**src/rtl/pic_pkg.sv**
```systemverilog
// Shared types and priority helpers for the interrupt controller's acknowledge path.
// IR0 is the highest priority, so "highest priority" always means "lowest set index".
package pic_pkg;

    localparam int N_IR = 8;

    typedef enum logic [1:0] {
        IDLE = 2'd0,
        REQ  = 2'd1,
        ACK1 = 2'd2,
        ACK2 = 2'd3
    } state_e;

    typedef struct packed {
        logic       valid;
        logic [2:0] idx;
    } prio_t;

    // Lowest set index of vec; valid is clear when vec is all zeros.
    function automatic prio_t prio_idx(input logic [N_IR-1:0] vec);
        prio_t r;
        r.valid = 1'b0;
        r.idx   = 3'd0;
        for (int i = N_IR - 1; i >= 0; i--) begin
            if (vec[i]) begin
                r.valid = 1'b1;
                r.idx   = 3'(i);
            end
        end
        return r;
    endfunction

    // Levels strictly above the highest in-service level; all ones when nothing is in service.
    function automatic logic [N_IR-1:0] prio_mask(input logic [N_IR-1:0] isr);
        logic [N_IR-1:0] m;
        logic            seen;
        m    = '0;
        seen = 1'b0;
        for (int i = 0; i < N_IR; i++) begin
            if (isr[i]) begin
                seen = 1'b1;
            end
            m[i] = ~seen;
        end
        return m;
    endfunction

    function automatic logic [N_IR-1:0] lvl_onehot(input logic [2:0] lvl);
        logic [N_IR-1:0] r;
        r      = '0;
        r[lvl] = 1'b1;
        return r;
    endfunction

endpackage

```
**src/rtl/priority_resolver.sv**
```systemverilog
// Fixed-priority resolver: picks the highest pending request that outranks everything in service.
module priority_resolver
    import pic_pkg::*;
(
    input  logic [N_IR-1:0] irr,
    input  logic [N_IR-1:0] isr,
    output logic            req_valid,
    output logic [2:0]      req_lvl
);

    prio_t pick;

    assign pick      = prio_idx(irr & prio_mask(isr));
    assign req_valid = pick.valid;
    assign req_lvl   = pick.idx;

endmodule

```
**src/rtl/inta_sequencer.sv**
```systemverilog
// Acknowledge-side controller: raises INT, runs the two-pulse INTA handshake,
// drives the vector byte and owns the in-service register.
module inta_sequencer
    import pic_pkg::*;
#(
    parameter int VEC_W = 5
) (
    input  logic             clk,
    input  logic             rst_n,
    input  logic [N_IR-1:0]  irr,
    input  logic             inta_n,
    input  logic [VEC_W-1:0] vec_base,
    input  logic             aeoi,
    input  logic             eoi,
    input  logic             seoi,
    input  logic [2:0]       seoi_lvl,
    output logic             int_out,
    output logic [N_IR-1:0]  isr,
    output logic [N_IR-1:0]  irr_clr,
    output logic [7:0]       data_out,
    output logic             data_oe
);

    state_e          state_q, state_d;
    logic            inta_q;
    logic [N_IR-1:0] isr_q, isr_d;
    logic [N_IR-1:0] irr_clr_q, irr_clr_d;
    logic            int_out_q, int_out_d;
    logic [7:0]      data_out_q, data_out_d;
    logic            data_oe_q, data_oe_d;
    logic [2:0]      lvl_q, lvl_d;
    logic            spur_q, spur_d;

    logic            req_valid;
    logic [2:0]      req_lvl;
    logic            inta_fall, inta_rise;
    logic [N_IR-1:0] isr_set, aeoi_clr, eoi_clr, seoi_clr;
    prio_t           eoi_top;

    priority_resolver u_resolver (
        .irr       (irr),
        .isr       (isr_q),
        .req_valid (req_valid),
        .req_lvl   (req_lvl)
    );

    assign inta_fall = inta_q & ~inta_n;
    assign inta_rise = ~inta_q & inta_n;

    always_comb begin
        state_d    = state_q;
        int_out_d  = int_out_q;
        irr_clr_d  = '0;
        data_oe_d  = 1'b0;
        data_out_d = 8'h00;
        lvl_d      = lvl_q;
        spur_d     = spur_q;
        isr_set    = '0;
        aeoi_clr   = '0;

        case (state_q)
            IDLE: begin
                if (req_valid) begin
                    state_d   = REQ;
                    int_out_d = 1'b1;
                end
            end
            REQ: begin
                // The request is re-resolved at the first fall; if it vanished, answer with level 7.
                if (inta_fall) begin
                    if (req_valid) begin
                        lvl_d     = req_lvl;
                        spur_d    = 1'b0;
                        isr_set   = lvl_onehot(req_lvl);
                        irr_clr_d = lvl_onehot(req_lvl);
                    end else begin
                        lvl_d  = 3'd7;
                        spur_d = 1'b1;
                    end
                    int_out_d = 1'b0;
                    state_d   = ACK1;
                end
            end
            ACK1: begin
                if (inta_fall) begin
                    state_d    = ACK2;
                    data_oe_d  = 1'b1;
                    data_out_d = {vec_base, lvl_q};
                end
            end
            ACK2: begin
                if (inta_rise) begin
                    state_d = IDLE;
                    if (aeoi && !spur_q) begin
                        aeoi_clr = lvl_onehot(lvl_q);
                    end
                end else begin
                    data_oe_d  = 1'b1;
                    data_out_d = {vec_base, lvl_q};
                end
            end
            default: state_d = IDLE;
        endcase

        eoi_top  = prio_idx(isr_q);
        eoi_clr  = (eoi && eoi_top.valid) ? lvl_onehot(eoi_top.idx) : '0;
        seoi_clr = seoi ? lvl_onehot(seoi_lvl) : '0;

        // Clears act on the pre-edge value; a same-cycle acknowledge set of the same bit wins.
        isr_d = (isr_q & ~(eoi_clr | seoi_clr | aeoi_clr)) | isr_set;
    end

    always_ff @(posedge clk or negedge rst_n) begin
        if (!rst_n) begin
            state_q    <= IDLE;
            inta_q     <= 1'b1;
            isr_q      <= '0;
            irr_clr_q  <= '0;
            int_out_q  <= 1'b0;
            data_out_q <= 8'h00;
            data_oe_q  <= 1'b0;
            lvl_q      <= 3'd0;
            spur_q     <= 1'b0;
        end else begin
            state_q    <= state_d;
            inta_q     <= inta_n;
            isr_q      <= isr_d;
            irr_clr_q  <= irr_clr_d;
            int_out_q  <= int_out_d;
            data_out_q <= data_out_d;
            data_oe_q  <= data_oe_d;
            lvl_q      <= lvl_d;
            spur_q     <= spur_d;
        end
    end

    assign int_out  = int_out_q;
    assign isr      = isr_q;
    assign irr_clr  = irr_clr_q;
    assign data_out = data_out_q;
    assign data_oe  = data_oe_q;

endmodule

```
**config.mk**
```make
export PLATFORM = asap7
export DESIGN_NAME = inta_sequencer
export DESIGN_NICKNAME = d
export VERILOG_FILES = /design/src/rtl/pic_pkg.sv /design/src/rtl/priority_resolver.sv /design/src/rtl/inta_sequencer.sv
export SDC_FILE = /design/constraint.sdc
export NUM_CORES = 1
export LEC_CHECK = 0
export BUFFER_PORTS_ARGS = -buffer_cell BUFx2_ASAP7_75t_R
export CAP_MARGIN = 30
export CORE_MARGIN = 3
export CORE_UTILIZATION = 58
export CORNER = BC
export DETAILED_ROUTE_END_ITERATION = 10
export GPL_ROUTABILITY_DRIVEN = 0
export PLACE_DENSITY = 0.86
export SYNTH_ARGS = -nofsm -noshare
export SYNTH_HDL_FRONTEND = slang
export SYNTH_SLANG_ARGS = --single-unit
export TNS_END_PERCENT = 5
```
**constraint.sdc**
```tcl
# times in ps, capacitances in fF
create_clock -name clk -period 290 [get_ports clk]
set_input_delay 14.5 -clock clk [delete_from_list [all_inputs] [get_ports clk]]
set_output_delay 14.5 -clock clk [all_outputs]
set_load 2 [all_outputs]
```
---- After elaboration in Yosys (flattened, before gate mapping) ----
Index checks and enable logic that the tools add are counted.
W data, S select, Z words.
storage, ports and cells
  register bits ........................... 33
  logic and storage cells ................. 110
  input bits .............................. 22
cells by class
  eq/ne operators ......................... 7
  reduce and logical (&&, ||, !) cells .... 12
  bitwise gates (word level) .............. 18
  mux-type cells .......................... 56
  $lt $le $gt $ge ......................... 8
operator list
  cell                  count
  $mux W8               10
  $mux W4               16
  $or A8 B8 Y8          3
  $mux W1               17
  $and A8 B8 Y8         2
  $lt A3 B4 Y1 const B  4
  $pmux W8 S2           1
  $demux W1 S3          4
  $ge A3 B1 Y1 const B  4
  $not A1 Y1            10
  $mux W2               4
  $not A8 Y8            1
  $pmux W2 S4           1
  $logic_and A1 B1 Y1   6
  $ne A2 B2 Y1 const B  3
  $eq A2 B2 Y1 const B  2
  $pmux W1 S2           2
  $reduce_and A4 Y1     1
  $mux W3               1
  $reduce_and A3 Y1     1
  $and A1 B1 Y1         2
  $eq A2 B1 Y1 const B  1
  $logic_not A2 Y1      1
  $ne A2 B1 Y1 const B  1
  other kinds (3)       3

---- Logic depth before layout (Yosys ltp) ----
  depth after elaboration ................. 26
  gate-level depth with buffers ........... 6
  gate-level depth less buffers ........... 6

---- Cells and area by module ----
Synthesis repeated with hierarchy kept, for this count alone.
unflattened totals
  cell total of the unflattened synthesis .. 196
  area, all modules ....................... 26.419 um^2
modules (own cells, without submodules)
  module             sequential area each (um^2)  area each (um^2)  cells each  instances
  inta_sequencer     12.510                       23.620            163         1
  priority_resolver  0.000                        2.799             33          1

---- Worst setup path before layout ----
No wires, ideal clock.
  kind .................................... register to register
  from .................................... register isr_q[1], in the netlist isr[1]
  to ...................................... register irr_clr_q[7], in the netlist irr_clr[7]
  path buffers ............................ 0
  setup slack ............................. 84.5 ps
  data arrival time ....................... 190.5 ps
  setup time .............................. 15.0 ps
  stages on the path, launching flop included .. 7
  data required time ...................... 275.0 ps
  cell sequence ........................... DFFASRHQNx1 AND2x4 AND5x2 OAI21x1 OR2x2 AOI221x1 AND4x2
on the way
  word-level cells in the longest chain between the ends .. 24
  elaborated cells between the ends (all ways) .. 31
  classes of those cells .................. 2 x order compare; 20 x mux; 8 x bitwise; 1 x reduce/logical
RTL lines
  item                                                                       line                     source
  from (decl)                                                                inta_sequencer.sv:26     logic [N_IR-1:0] isr_q, isr_d;
  from (signal assigned)                                                     inta_sequencer.sv:127    isr_q <= isr_d;
  $mux W1 (*)                                                                pic_pkg.sv:40            if (isr[i]) begin
  $mux W1 (6 in a row)                                                       pic_pkg.sv:40
  $not A1 Y1                                                                 pic_pkg.sv:43            m[i] = ~seen;
  $and A8 B8 Y8 (*)                                                          priority_resolver.sv:13  assign pick = prio_idx(irr & prio_mask(isr));
  $mux W4 (6 in a row)                                                       pic_pkg.sv:25            if (vec[i]) begin
  $mux W4 (*) (2 in a row)                                                   pic_pkg.sv:25
  $lt A3 B4 Y1 (implied by the code) / $ge A3 B1 Y1 (equally long branches)  pic_pkg.sv:51            r[lvl] = 1'b1;
  $logic_and A1 B1 Y1 (implied by the code)                                  pic_pkg.sv:51
  $mux W1 (implied by the code)                                              pic_pkg.sv:51
  $demux W1 S3                                                               pic_pkg.sv:51
  $mux W8 (*)                                                                inta_sequencer.sv:71     if (req_valid) begin
  $mux W8 (*)                                                                inta_sequencer.sv:70     if (inta_fall) begin
  $mux W8 (*)                                                                inta_sequencer.sv:61     case (state_q)
  via irr_clr_d[7]                                                           inta_sequencer.sv:27     logic [N_IR-1:0] irr_clr_q, irr_clr_d;
  to (signal assigned)                                                       inta_sequencer.sv:128    irr_clr_q <= irr_clr_d;
  to (decl)                                                                  inta_sequencer.sv:27
Mark *: on every way through the listed nets, which the timed path passes. The rest lies on a longest branch.
A chain may end at the register's enable or synchronous reset.

---- Worst setup path in the final report ----
Ends and elaborated chain as after synthesis.

==> impl_metrics.toml <==
[layout]
layout.nets = 309
nFillCells = 218
n_antenna_cell = 0
syn_to_final_growth_pct = 28.9
multi_input_area_um2 = 11.2
regArea_um2 = 12.5
drive_gt1_share_pct = 36.1

[sta]
period_share_pct = 77.4
setup_slack_ps = 65.5
worstMarginPinSlew_ps = 109
setup_tns_ps = 0
rsz0062_at_grt = "false"
slew_viol_final = 0
fin_crit_ps = 225
hold_violations = 0
timing.fmax_mhz = 4450
setup_viol = 0
relSlewSlack_pct = 65.9
fin_skew_ps = 2.91

[floorplanning]
pin_count = 48
num_rows = 23
fp.dieH_um = 12.7
initial_core_util_pct = 63.4
die_area_um2 = 162
die_x_um = 12.7
core_um2 = 41.2

[routing]
ant_nets = 0
wl_um = 624
vias = 2125
viasPerCell = 6.36
drtPass1Iterations = 4
post-route-drc-count = 0
routedWlPerCell_um = 1.87
drt_iter0_drc = 68

[setup_path]
r2r-end = "irr_clr[7]"
worstSetupPathType = "flop to flop"
endpoint_kind = "flop"
path_max_fanout = 9
max_stage_delay_ps = 54
cp.buffers_inverters = 0
ff2ff_path_depth = 6
cp-start-kind = "flop"
crit_family = "simple AND/OR/NAND/NOR gates"
worstPathRequired_ps = 314
path_depth = 6
rrSetupSlack_ps = 65
cpMaxStageDelayCell = "DFFASRHQNx1"
r2r_start = "isr[1]"
endpoint = "irr_clr[7]"
crit_start = "isr[1]"
arrival_ps = 249
crit_chain = "AND2x4, AND5x2, OAI21x1, OR2x2, AOI221x1, AND4x2"

[run]
maxCapViolations = 0

[global_route]
grt_max_degree = 34
grt_util_all_layers_pct = 4.64
grt_pass1_wl_um = 983
grt_overflow = 0
grt_pass1_vias = 1893

[clock_network]
clk_latency_ps = 37
cts_setup_buffers = 0
cts.sinks = 33
htreeDepth = 2
cts_tree = "done"
root_buffer = "BUFx2"
numCtsBuffers = 5
cts_buffer_depth = 2
clk_pin_slew_ps = 22

[synth]
netlist.area_leader.share_pct = 47.8
ys_async_sr_fraction_pct = 100
yosysSeqAreaShare_pct = 47.8
yosys.area.top_type = "DFFASRHQNx1"
synth_cells = 191
yosys-top-cells-area = "DFFASRHQNx1 (48%), INVx1 (7.5%), AND2x2 (6.0%), AO21x1 (5.0%), AO32x1 (3.1%)"
yosys_warnings = 1
synthTopCellsByCount = "INVx1 (45), DFFASRHQNx1 (33), AND2x2 (18)"
syn_area_per_cell_um2 = 0.137
yosys.cell_types.count = 31
synth_seq_cells = 33
ys.flop_type = "DFFASRHQNx1"
netlist_area_um2 = 26.2
synth.most_common_cell = "INVx1"

[pwr]
seq_power_share_pct = 36.5
leakage_nw = 15.8
switching_share_pct = 42.2
clock_power_share_pct = 17.2
internal_power_w = 0.000343
powerDensity_nw_per_um2 = 17600
p_sw_w = 0.000251
p_comb_share_pct = 46.3
ir_drop_v = 0.00568

[min_path]
hold_class = "input pin to asynchronous set/reset pin"

[outcome]
status = "finished clean"

[placed_design]
port-buffer-count = 47
dp_hpwl_um = 506
place_ws_ps = 72.3
==> sequential cells by signal, indices dropped and copies added (netlist names) <==
name / flops
data_out: 8
irr_clr: 8
isr: 8
lvl_q: 3
state_q: 2
data_oe: 1
int_out: 1
inta_q: 1
spur_q: 1
==> final cells by class <==
type / instances / share of cell area (%)
sequential: 33 / 37.1
multi-input combinational: 107 / 33.3
timing repair buffer: 62 / 13.4
inverter: 45 / 5.84
tie: 33 / 4.28
tap: 46 / 3.98
clock buffer: 7 / 1.82
clock inverter: 1 / 0.216
==> kinds of logic (layout without fill, tap and decap cells) <==
kind of cell / count (synthesis) / after routing / share of synthesized area [%]
buffers and inverters: 50 / 115 / 9.08
other: 1 / 33 / 0.167
adder cells (fa/ha/maj): 1 / 1 / 0.501
AND/OR/NAND/NOR: 65 / 65 / 24.1
AO/OA/AOI/OAI: 41 / 41 / 18.4
flip-flops: 33 / 33 / 47.8
==> power by group through the flow <==
stage          registers (W)  clock network [W]  logic, W
5_1_grt             0.000219           0.000108  0.000290
4_1_cts             0.000216           0.000103  0.000275
6_report            0.000217           0.000102  0.000275
2_1_floorplan       0.000208                  0  0.000223
3_3_place_gp        0.000219                  0  0.000268
3_5_place_dp        0.000219                  0  0.000271
==> worst reg2reg max path: cells and delay by family, from the launching register on <==
kind | cells | stage delay [ps]
AO/OA/AOI/OAI | 2 | 44
AND/OR/NAND/NOR | 4 | 114
flip-flops | 1 | 54
==> worst min path at each step <==
stage                 endpoint  slack [ps]
floorplan               inta_q         -11
global placement        inta_q          23
detailed placement      inta_q          23
CTS                 irr_clr[7]           3
global route        irr_clr[7]           2
finish              irr_clr[7]           2
==> per-layer routing <==
metal / GRT usage [%] / vias to the layer above / routed length, um
M5: 2.47 / 4 / 50
M1: - / 805 / -
M7: 0 / - / 0
M6: 0 / 0 / 0
M3: 8.36 / 194 / 276
M4: 2.79 / 40 / 105
M2: 9.33 / 1082 / 191
==> timing repair <==
action	CTS	global route
hold buffers	14	0
resized for setup	0	0
endpoints found under the hold margin	40	0
==> stage by stage <==
stage	instances	power, W	hold slack (ps)	util [%]	instance area [um2]
floorplan	223	0.000430	-11.3	-	27.6
global placement	312	0.000487	22.6	77.6	32.0
detailed placement	312	0.000490	22.7	77.6	32.0
CTS	334	0.000594	2.53	81.8	33.7
global route	334	0.000616	2.12	81.8	33.7
finish	334	0.000594	2.24	81.8	33.7
==> layout by cell type, fill, tap and decap left out, drive strengths merged, types with 7 or more instances in the layout <==
cell type,netlist,layout
BUF,5,69
INV,45,46
DFFASRHQN,33,33
TIEHI,1,33
AND2,19,19
AO21,15,15
AND3,9,9
AND4,8,8
NOR2,7,7
AO32,7,7
No activity file was read; power rests on OpenSTA's default activity.
